### src/rtl/comb_equiv_sweep.sv
// comb_equiv_sweep: self-running exhaustive equivalence checker.
// It sweeps every WIDTH-bit input vector onto vec_out. For each vector it
// holds SETTLE extra cycles, then compares every implementation output
// y_in[i] against the reference channel y_in[0]. It accumulates the mismatch
// count, the first failing vector and a sticky per-channel fail mask.
// Optional macro COMB_EQUIV_XCHECK_EN (simulation only): compare with !==, so
// an X/Z on one side of a comparison counts as a mismatch.
module comb_equiv_sweep #(
  parameter int WIDTH  = 4,
  parameter int NIMPL  = 4,
  parameter int SETTLE = 1
) (
  input  logic             clk,
  input  logic             rst,
  input  logic             start,
  output logic [WIDTH-1:0] vec_out,
  input  logic [NIMPL-1:0] y_in,
  output logic             busy,
  output logic             done,
  output logic             pass,
  output logic [WIDTH:0]   mismatch_cnt,
  output logic [WIDTH-1:0] first_fail_vec,
  output logic             fail_valid,
  output logic [NIMPL-1:0] fail_mask
);

  typedef enum logic [1:0] {
    S_IDLE,
    S_RUN,
    S_DONE
  } state_t;

  localparam logic [7:0] SETTLE_CNT = 8'(SETTLE);

  state_t           state;
  logic [7:0]       wait_cnt;
  logic [NIMPL-1:0] chan_diff;
  logic             any_diff;
  logic [WIDTH:0]   cnt_next;

  // Per-channel disagreement with the reference channel; bit 0 is never set.
  always_comb begin
    chan_diff = '0;
    for (int unsigned i = 1; i < NIMPL; i++) begin
`ifdef COMB_EQUIV_XCHECK_EN
      if (y_in[i] !== y_in[0]) chan_diff[i] = 1'b1;
`else
      if (y_in[i] != y_in[0]) chan_diff[i] = 1'b1;
`endif
    end
  end

  // Mismatch flag and the count including the current compare.
  always_comb begin
    any_diff = |chan_diff;
    cnt_next = mismatch_cnt + (WIDTH+1)'(any_diff);
  end

  // Sweep controller with registered status and result outputs.
  always_ff @(posedge clk) begin
    if (rst) begin
      state          <= S_IDLE;
      vec_out        <= '0;
      wait_cnt       <= '0;
      busy           <= 1'b0;
      done           <= 1'b0;
      pass           <= 1'b0;
      mismatch_cnt   <= '0;
      first_fail_vec <= '0;
      fail_valid     <= 1'b0;
      fail_mask      <= '0;
    end else begin
      case (state)
        S_IDLE: begin
          done <= 1'b0;
          if (start) begin
            state          <= S_RUN;
            vec_out        <= '0;
            wait_cnt       <= '0;
            busy           <= 1'b1;
            mismatch_cnt   <= '0;
            fail_mask      <= '0;
            fail_valid     <= 1'b0;
            first_fail_vec <= '0;
            pass           <= 1'b0;
          end
        end
        S_RUN: begin
          if (wait_cnt != SETTLE_CNT) begin
            wait_cnt <= wait_cnt + 8'd1;
          end else begin
            wait_cnt <= '0;
            if (any_diff) begin
              mismatch_cnt <= cnt_next;
              fail_mask    <= fail_mask | chan_diff;
              if (!fail_valid) begin
                first_fail_vec <= vec_out;
                fail_valid     <= 1'b1;
              end
            end
            // pass uses cnt_next so the final vector's compare is included.
            if (vec_out == '1) begin
              state <= S_DONE;
              busy  <= 1'b0;
              done  <= 1'b1;
              pass  <= (cnt_next == '0);
            end else begin
              vec_out <= vec_out + WIDTH'(1);
            end
          end
        end
        S_DONE: begin
          done  <= 1'b0;
          state <= S_IDLE;
        end
        default: state <= S_IDLE;
      endcase
    end
  end

endmodule

### config.mk
export PLATFORM = ihp-sg13g2
export DESIGN_NAME = comb_equiv_sweep
export DESIGN_NICKNAME = d
export VERILOG_FILES = /design/src/rtl/comb_equiv_sweep.sv
export SDC_FILE = /design/constraint.sdc
export NUM_CORES = 1
export LEC_CHECK = 0
export ABC_CLOCK_PERIOD_IN_PS = 2200
export BUFFER_PORTS_ARGS = -buffer_cell sg13g2_buf_2
export CAP_MARGIN = 20
export CORE_ASPECT_RATIO = 1.25
export CORE_MARGIN = 22
export CORE_UTILIZATION = 34
export DETAILED_ROUTE_END_ITERATION = 10
export PLACE_DENSITY = 0.62
export SYNTH_ARGS = -nofsm -noshare
export SYNTH_HDL_FRONTEND = slang
export SYNTH_SLANG_ARGS = --single-unit
### constraint.sdc
create_clock -name clk -period 2.2 [get_ports clk]
set_input_delay 0.22 -clock clk [delete_from_list [all_inputs] [get_ports clk]]
set_output_delay 0.22 -clock clk [all_outputs]
set_load 0.01 [all_outputs]
# ---- Yosys cells after proc, flatten, opt, wreduce, memory -nomap -nowiden
# Index checks and enable logic that the tools add are counted.
dict set report word_totals {
  register_bits 31
  latchBits 0
  mem_bits_ro 0
  elab_cells 79
  mem_count 0
  input_bits 7
  ramBits 0
}
dict set report op_classes {
  mux 39
  addsub 3
  div 0
  shift 0
  n_eq_ne 13
  bitwise_logic 1
  multipliers 0
  reduce_logical 13
  order_cmp 0
}
# cell count
set op_table {}
lappend op_table {{$mux W4} 8}
lappend op_table {{$pmux W4 S2} 3}
lappend op_table {{$mux W8} 2}
lappend op_table {{$pmux W8 S2} 1}
lappend op_table {{$mux W5} 3}
lappend op_table {{$mux W1} 13}
lappend op_table {{$ne A2 B2 Y1 const B} 6}
lappend op_table {{$reduce_and A4 Y1} 3}
lappend op_table {{$pmux W5 S2} 1}
lappend op_table {{$add A8 B1 Y8 const B} 1}
lappend op_table {{$ne A8 B1 Y1 const B} 1}
lappend op_table {{$pmux W1 S2} 4}
lappend op_table {{$mux W2} 3}
lappend op_table {{$reduce_and A3 Y1} 2}
lappend op_table {{$add A5 B1 Y5} 1}
lappend op_table {{$logic_not A5 Y1} 1}
lappend op_table {{$reduce_and A5 Y1} 1}
lappend op_table {{$add A4 B1 Y4 const B} 1}
lappend op_table {{$eq A4 B4 Y1 const B} 1}
lappend op_table {{$or A4 B4 Y4} 1}
lappend op_table {{$pmux W2 S2} 1}
lappend op_table {{$reduce_bool A2 Y1} 2}
lappend op_table {{$ne A1 B1 Y1} 3}
lappend op_table {{$reduce_or A3 Y1} 1}
lappend op_table {{5 further kinds} 5}

# ---- Depth between registers and ports, before layout
# Gate-level depths: netlist (run 1).
dict set report depth {
  depth_word 8
  depth_mapped 7
  depth_no_buf 5
}

# ---- Worst setup path before layout (run 1)
# No wires, ideal clock.
dict set report synth_path {
  path_kind {register to register}
  from {register wait_cnt[5]}
  to {register vec_out[2]}
  stages_incl_launch_ff 6
  t_arrival_ns 1.035
  t_required_ns 2.083
  n_path_buf 0
  path_slack_ns 1.048
  setup_time_ns 0.117
  path_cell_list {dfrbpq_1 or4_1 nor4_2 and3_1 mux2_1 and2_1}
}
dict set report synth_between {
  elab_chain_cells 3
}
# item line
set synth_rtl {}
lappend synth_rtl {{start, declared} 36} ;# logic [7:0] wait_cnt;
lappend synth_rtl {{start signal, assigned} 90} ;# wait_cnt <= wait_cnt + 8'd1;
lappend synth_rtl {{$ne A8 B1 Y1} 89} ;# if (wait_cnt != SETTLE_CNT) begin
lappend synth_rtl {{$ne A2 B2 Y1 (no line)} n/a}
lappend synth_rtl {{$reduce_and A4 Y1 (no line)} n/a}
lappend synth_rtl {{end signal, assigned} 108} ;# vec_out <= vec_out + WIDTH'(1);
lappend synth_rtl {{end, declared} 16} ;# output logic [WIDTH-1:0] vec_out,
# Every way passes these cells.
# A chain may end at the register's enable or synchronous reset.

# ---- Worst setup path after layout (run 1)
dict set report layout_path {
  from {register state[1]}
  to {register mismatch_cnt[3]}
}
dict set report layout_between {
  elab_chain_cells 3
}
# item line
set layout_rtl {}
lappend layout_rtl {{start, declared} 35} ;# state_t state;
lappend layout_rtl {{start signal, assigned} 62} ;# state <= S_IDLE;
lappend layout_rtl {{start signal, assigned} 77} ;# state <= S_RUN;
lappend layout_rtl {{start signal, assigned} 103} ;# state <= S_DONE;
lappend layout_rtl {{$eq A2 B1 Y1 or $logic_not A2 Y1 (tied branches)} 73} ;# case (state)
lappend layout_rtl {{$ne A2 B2 Y1 (no line) or $reduce_bool A2 Y1 (tied branches)} n/a}
lappend layout_rtl {{$reduce_and A4 Y1 (no line)} n/a}
lappend layout_rtl {{end signal, assigned} 94} ;# mismatch_cnt <= cnt_next;
lappend layout_rtl {{end, declared} 21} ;# output logic [WIDTH:0] mismatch_cnt,
# Several ways; a longest one is shown, not always the timed one.

==> results of run 1 <==
## power breakdown
| part | total [mW] | internal, mW | switching, mW |
|---|---|---|---|
| clock | 0.281 | 0.152 | 0.129 |
| combinational | 0.0660 | 0.0228 | 0.0432 |
| sequential | 0.756 | 0.750 | 0.00637 |
## flip-flops by register name, summed over array words and instances, names as in the netlist, 2 cells and up
signal and flops:
state 2, mismatch_cnt 5, wait_cnt 8, first_fail_vec 4, fail_mask 3, vec_out 4
## worst register-to-register path, stage delays in order, from the launching register on
cell	delay, ns
sg13g2_dfrbpq_1	0.24
sg13g2_nand2b_1	0.23
sg13g2_nor4_2	0.27
sg13g2_buf_1	0.23
sg13g2_a21oi_2	0.15
sg13g2_o21ai_1	0.12
sg13g2_a21oi_1	0.07
## layer usage
layer | track usage | vias to the layer above | wire length [um]
Metal5 | 0 | - | 0
Metal4 | 0 | 0 | 97
Metal1 | - | 740 | -
Metal3 | 0.0666 | 14 | 2350
Metal2 | 0.107 | 578 | 2680
## placed cells by master, fill, tap and decap left out, types with 6 or more instances in the layout
cell type	synthesis	layout
sg13g2_buf_2	1	26
sg13g2_nor2_1	16	16
sg13g2_a21oi_1	21	21
sg13g2_tiehi	1	30
sg13g2_nand4_1	8	8
sg13g2_buf_4	1	9
sg13g2_inv_1	9	11
sg13g2_nand3_1	8	8
sg13g2_dfrbpq_1	30	30
sg13g2_buf_1	4	6
sg13g2_o21ai_1	14	14
sg13g2_nand2_1	16	16
## area by class of cell
class,count,area share
Inverter,9,0.0144
Tie cell,31,0.0661
Multi-Input combinational cell,127,0.364
Clock buffer,9,0.0384
Sequential cell,30,0.432
Timing Repair Buffer,32,0.0820
Clock inverter,2,0.00320
## path summary, 6_finish.rpt
path / startpoint / endpoint / slack (ns) / depth (start not counted)
min: rst / mismatch_cnt[2] / 0.16 / 2
max: state[1] / mismatch_cnt[3] / 0.77 / 6
max reg2reg: state[1] / mismatch_cnt[3] / 0.77 / 6
min reg2reg: fail_mask[1] / fail_mask[1] / 0.28 / 2
## cell families after synthesis
logic type	Yosys count	synth area share
other	2	0.00509
buffers and inverters	16	0.0439
AO/OA/AOI/OAI	42	0.142
flip-flops	30	0.516
XOR/XNOR	4	0.0204
AND/OR/NAND/NOR	79	0.260
multiplexers	2	0.0127
## metrics by stage
| step | instance area, um2 | power [mW] |
|---|---|---|
| finish | 3410 | 1.10 |
| global route | 3410 | 1.14 |
| CTS | 3410 | 1.11 |
| detailed placement | 3260 | 0.830 |
| global placement | 3260 | 0.830 |
| floorplan | 3060 | 0.809 |
==> flow_summary.rst, run 1 <==
.. list-table::
   :header-rows: 1

   * - Metric
     - Value
   * - Residual DRC count
     - 0
   * - Library cells used by synthesis
     - 33
   * - Mean cell area of the mapped netlist
     - 16.3 um2
   * - Via count of the first global-routing pass
     - 1402
   * - Area of combinational cells with multiple inputs
     - 1240 um2
   * - WHS
     - 0.163 ns
   * - Synthesized area
     - 2850 um2
   * - TritonCTS sink count
     - 30
   * - Register bit count reported by yosys
     - 30
   * - Critical setup path kind
     - reg2reg
   * - Maximum level of the CTS H-tree
     - 3
   * - Endpoint type of the worst setup path
     - flip-flop
   * - Hold Vio Cnt, Final
     - 0
   * - Final routed wire length divided by cell count
     - 21.3 um
   * - Site row count
     - 26
   * - Clock latency at the later pin of the worst-skew pair
     - 0.23 ns
   * - Number of cells in the finished layout apart from fillers
     - 240
   * - Full die area
     - 18400 um2
   * - TAP cells
     - 0
   * - I/O pin cnt
     - 28
   * - Clock tree from TritonCTS
     - done
   * - Proportion of netlist area held by the largest area contributor
     - 0.516
   * - Status
     - finished, final reports clean
   * - Post-route worst setup slack
     - 0.772 ns
   * - Post-Place Worst Slack
     - 0.770 ns
   * - Number of port buffers
     - 26
   * - Relative slew margins
     - 0.863
   * - Tightest Pin Transition
     - 0.344 ns
   * - RSZ-0062 raised after global routing
     - false
   * - Routability-driven placement congestion ratio
     - 0.508
   * - Worst voltage drop across the vdd grid
     - 0.00189 V
   * - Top cell types by occurrence after synthesis
     - 30 x sg13g2_dfrbpq_1, 21 x sg13g2_a21oi_1, 16 x sg13g2_nand2_1, 16 x sg13g2_nor2_1, 14 x sg13g2_o21ai_1
   * - Antenna diode count
     - 0
   * - Fraction of layout instances using a drive strength above 1
     - 0.158
   * - Number of max-fanout violations in the final report
     - 0
   * - Global-route wire length before repair
     - 8.46 mm
   * - Count of endpoints failing setup in the final report
     - 0
   * - WL final
     - 5.12 mm
   * - Post-CTS clock slew at the launch and capture registers of the worst setup and hold paths
     - 0.04 ns
   * - Die extent in y
     - 146 um
   * - Leftover overflow at the end of global routing
     - 0
   * - Clock root cell
     - sg13g2_buf_4
   * - Sequential fraction of the synthesis area
     - 0.516
   * - CP max-delay cell
     - sg13g2_nor4_2
   * - Number of cells upsized or downsized after cts
     - 0
   * - Hpwl dp
     - 4.06 mm
   * - Buffer and inverter count on the worst path
     - 1
   * - PwrDens
     - 324 nW/um2
   * - Maximum frequency from static timing analysis
     - 700 MHz
   * - Category of cells accounting for the largest share of critical-path delay
     - simple AND/OR/NAND/NOR gates
   * - Crit path launch type
     - flip-flop
   * - Initial cell density of the core
     - 0.355
   * - Final nets
     - 247
   * - CTS Buf Count
     - 9
   * - Layout area overhead
     - 19.5%
   * - Count of synthesis-stage warnings from yosys
     - 1
   * - Leakage power total
     - 294 nW
   * - Data required time of the critical path
     - 2.30 ns
   * - Cell breakdown of the critical path
     - nand2b_1, nor4_2, buf_1, a21oi_2, o21ai_1, a21oi_1
   * - Buffers inserted during post-CTS setup optimization
     - 0
   * - Post-layout utilization of the core
     - 0.425
   * - Routed vias
     - 1332
   * - Crit path time final
     - 1.43 ns
   * - Cell total after placement
     - 229
   * - Total of hold buffers inserted after clock tree synthesis
     - 0
   * - Area of the placeable core
     - 8020 um2
   * - Cells taking the most area after synthesis
     - sg13g2_dfrbpq_1 52%, sg13g2_a21oi_1 6.7%, sg13g2_o21ai_1 4.5%, sg13g2_nand2_1 4.1%, sg13g2_nor2_1 4.1%
   * - Slowest Stage Delay on Critical Path
     - 0.27 ns
   * - Sequential standard cell area
     - 1470 um2
   * - Largest net degree at the start of global routing
     - 9
   * - Ratio of routed vias to standard cells
     - 5.55
   * - MaxCap Viol Count
     - 0
   * - Total negative setup slack
     - 0 ns
   * - Initial antenna violation count
     - 0
   * - Final period util
     - 0.649
   * - Number of filler cells placed in the layout
     - 531
   * - Detailed router's first-iteration violation count
     - 56
   * - Total global-route track usage
     - 0.0421
   * - Worst-case clock skew
     - 0.00500 ns
   * - Primary flip-flop cell chosen by synthesis mapping
     - sg13g2_dfrbpq_1
   * - Post-synthesis cell type with the largest combined area
     - sg13g2_dfrbpq_1
   * - Largest buffer count on any clock path
     - 2
   * - Die width
     - 126 um
   * - Final Slew Violations
     - 0
   * - Min-delay worst type
     - in2reg
   * - CP max FO
     - 8
   * - Post-Syn Instances
     - 175
   * - Most instantiated library cell after synthesis
     - sg13g2_dfrbpq_1
   * - Count of TritonRoute iterations in the first routing pass
     - 4
   * - Count of antenna-violating nets left after detailed routing
     - 0
   * - Arrival time worst endpoint
     - 1.53 ns
(Power assumes the default switching activity.)
==> run 2, diff against run 1 <==
--- a/config.mk
+++ b/config.mk
@@ -5,7 +5,7 @@
 export SDC_FILE = /design/constraint.sdc
 export NUM_CORES = 1
 export LEC_CHECK = 0
-export ABC_CLOCK_PERIOD_IN_PS = 2200
+export ABC_CLOCK_PERIOD_IN_PS = 1370
 export BUFFER_PORTS_ARGS = -buffer_cell sg13g2_buf_2
 export CAP_MARGIN = 20
 export CORE_ASPECT_RATIO = 1.25
==> constraint.sdc (replaced) <==
create_clock -name clk -period 1.37 [get_ports clk]
set_input_delay 0.137 -clock clk [delete_from_list [all_inputs] [get_ports clk]]
set_output_delay 0.137 -clock clk [all_outputs]
set_load 0.01 [all_outputs]
==> flow_summary.rst, run 2 (synthesis gave the netlist of run 1 again) <==
.. list-table::
   :header-rows: 1

   * - Metric
     - Value
   * - CTS Buf Count
     - 9 (unchanged)
   * - Area of the placeable core
     - 8020 um2 (unchanged)
   * - Count of TritonRoute iterations in the first routing pass
     - 4 (unchanged)
   * - Arrival time worst endpoint
     - 1.39 ns (-0.14 ns)
   * - TritonCTS sink count
     - 30 (unchanged)
   * - Instance area at placement
     - 3330 um2 (+2.1%)
   * - Most flop-heavy register
     - wait_cnt
   * - Clock latency at the later pin of the worst-skew pair
     - 0.23 ns (about the same)
   * - Hold Vio Cnt, Final
     - 0 (unchanged)
   * - RSZ-0062 raised after global routing
     - false
   * - Initial cell density of the core
     - 0.355 (unchanged)
   * - Maximum level of the CTS H-tree
     - 3 (unchanged)
   * - CP max FO
     - 8 (unchanged)
   * - Overall power after layout
     - 1.79 mW (+62%)
   * - Worst-case clock skew
     - 0.00284 ns (-0.00217 ns)
   * - WL final
     - 5.52 mm (+7.8%)
   * - TAP cells
     - 0 (unchanged)
   * - Final nets
     - 256 (+3.6%)
   * - Count of endpoints failing setup in the final report
     - 0 (unchanged)
   * - Site row count
     - 26 (unchanged)
   * - Post-layout utilization of the core
     - 0.433 (+0.00837)
   * - Hpwl dp
     - 4.27 mm (+5.1%)
   * - Commonest cells after routing, fill and taps aside
     - 30 x sg13g2_dfrbpq_1, 30 x sg13g2_tiehi, 27 x sg13g2_buf_2
   * - Min-delay worst type
     - in2reg
   * - Detailed router's first-iteration violation count
     - 85 (+52%)
   * - Post-CTS clock slew at the launch and capture registers of the worst setup and hold paths
     - 0.04 ns (about the same)
   * - Full die area
     - 18400 um2 (unchanged)
   * - Tightest Pin Transition
     - 0.358 ns (+0.0138 ns)
   * - Die extent in y
     - 146 um (unchanged)
   * - Crit path time final
     - 1.28 ns (-0.146 ns)
   * - Total of hold buffers inserted after clock tree synthesis
     - 0 (unchanged)
   * - Total global-route track usage
     - 0.0447 (+0.00253)
   * - Number of cells upsized or downsized after cts
     - 0 (unchanged)
   * - Initial antenna violation count
     - 0 (unchanged)
   * - Buffers inserted during post-CTS setup optimization
     - 0 (unchanged)
   * - Final period util
     - 0.935 (+0.287)
   * - Final routed wire length divided by cell count
     - 22.2 um (+3.9%)
   * - Final cell area excluding filler cells
     - 3470 um2 (+2.0%)
   * - Number of port buffers
     - 26 (unchanged)
   * - Ratio of routed vias to standard cells
     - 5.45 (-1.9%)
   * - Maximum frequency from static timing analysis
     - 780 MHz (+11%)
   * - Max FFs per register
     - 8 (unchanged)
   * - PwrDens
     - 514 nW/um2 (+59%)
   * - Data required time of the critical path
     - 1.47 ns (-0.83 ns)
   * - Number of max-fanout violations in the final report
     - 0 (unchanged)
   * - Via count of the first global-routing pass
     - 1418 (+1.1%)
   * - Endpoint type of the worst setup path
     - flip-flop
   * - Final Slew Violations
     - 0 (unchanged)
   * - Clock tree from TritonCTS
     - done
   * - Routability-driven placement congestion ratio
     - 0.507 (-0.18%)
   * - MaxCap Viol Count
     - 0 (unchanged)
   * - Crit path launch type
     - flip-flop
   * - I/O pin cnt
     - 28 (unchanged)
   * - Die width
     - 126 um (unchanged)
   * - Relative slew margins
     - 0.857 (-0.00549)
   * - Residual DRC count
     - 0 (unchanged)
   * - Leading registers by flop count
     - wait_cnt x8, mismatch_cnt x5
   * - Routed vias
     - 1356 (+1.8%)
   * - Antenna diode count
     - 0 (unchanged)
   * - Critical setup path kind
     - reg2reg
   * - Largest net degree at the start of global routing
     - 9 (unchanged)
   * - Leakage power total
     - 288 nW (-2.2%)
   * - Worst voltage drop across the vdd grid
     - 0.00335 V (+78%)
   * - Layout area overhead
     - 21.8%
   * - Count of antenna-violating nets left after detailed routing
     - 0 (unchanged)
   * - Largest buffer count on any clock path
     - 2 (unchanged)
   * - Total negative setup slack
     - 0 ns (unchanged)
   * - Leftover overflow at the end of global routing
     - 0 (unchanged)
   * - Clock root cell
     - sg13g2_buf_4
   * - Global-route wire length before repair
     - 8.74 mm (+3.3%)
   * - Status
     - finished, final reports clean
   * - Fraction of layout instances using a drive strength above 1
     - 0.157 (-0.00171)
-- run 2: cell count changes in the layout (fill, tap and decap cells not counted), sizes merged --
| cell | delta |
|---|---|
| buf | +9 |
-- run 2: worst paths after layout --
path                        to  slack (ns)  cells after the start              start
max            mismatch_cnt[2]        0.09                      6        wait_cnt[5]
min                 vec_out[1]        0.07                      2                rst
max reg2reg    mismatch_cnt[2]        0.09                      6        wait_cnt[5]
min reg2reg  first_fail_vec[3]        0.28                      2  first_fail_vec[3]
-- run 2: worst max-delay path: stages (launching register included) --
cell and delay (ns):
sg13g2_dfrbpq_1 0.21, sg13g2_or4_1 0.27, sg13g2_nor4_2 0.20, sg13g2_buf_2 0.18, sg13g2_a21oi_2 0.12, sg13g2_o21ai_1 0.12
sg13g2_a21oi_1 0.07
-- run 2: power breakdown --
part | switching (mW) | internal [mW] | total [mW]
clock | 0.214 | 0.244 | 0.459
combinational | 0.0748 | 0.0396 | 0.114
sequential | 0.00921 | 1.20 | 1.21
total | 0.299 | 1.49 | 1.79
-- run 2: area by class of cell --
cell class / instances / area [um2]
flip-flops and latches: 30 / 1470
fillers: 536 / 4550
repair buffers: 41 / 347
inverters: 9 / 49.0
clock inverters: 2 / 10.9
multi-input cells: 127 / 1240
clock buffers: 9 / 131
tie cells: 31 / 225
-- run 2: per-stage QoR --
step / cells / hold slack (ns) / setup WS, ns
3_3_place_gp: 238 / 0.271 / 0.151
6_report: 249 / 0.0721 / 0.0884
5_1_grt: 249 / 0.0540 / 0.0121
2_1_floorplan: 204 / 0.273 / 0.218
4_1_cts: 249 / 0.0622 / 0.0979
3_5_place_dp: 238 / 0.280 / 0.107
-- run 2: layer usage --
metal,part of all wire,routed length [um],GRT usage,vias up
Metal5,0,0,0,-
Metal4,0.021,115,0,0
Metal3,0.46,2530,0.0728,22
Metal2,0.52,2880,0.110,576
Metal1,-,-,-,758
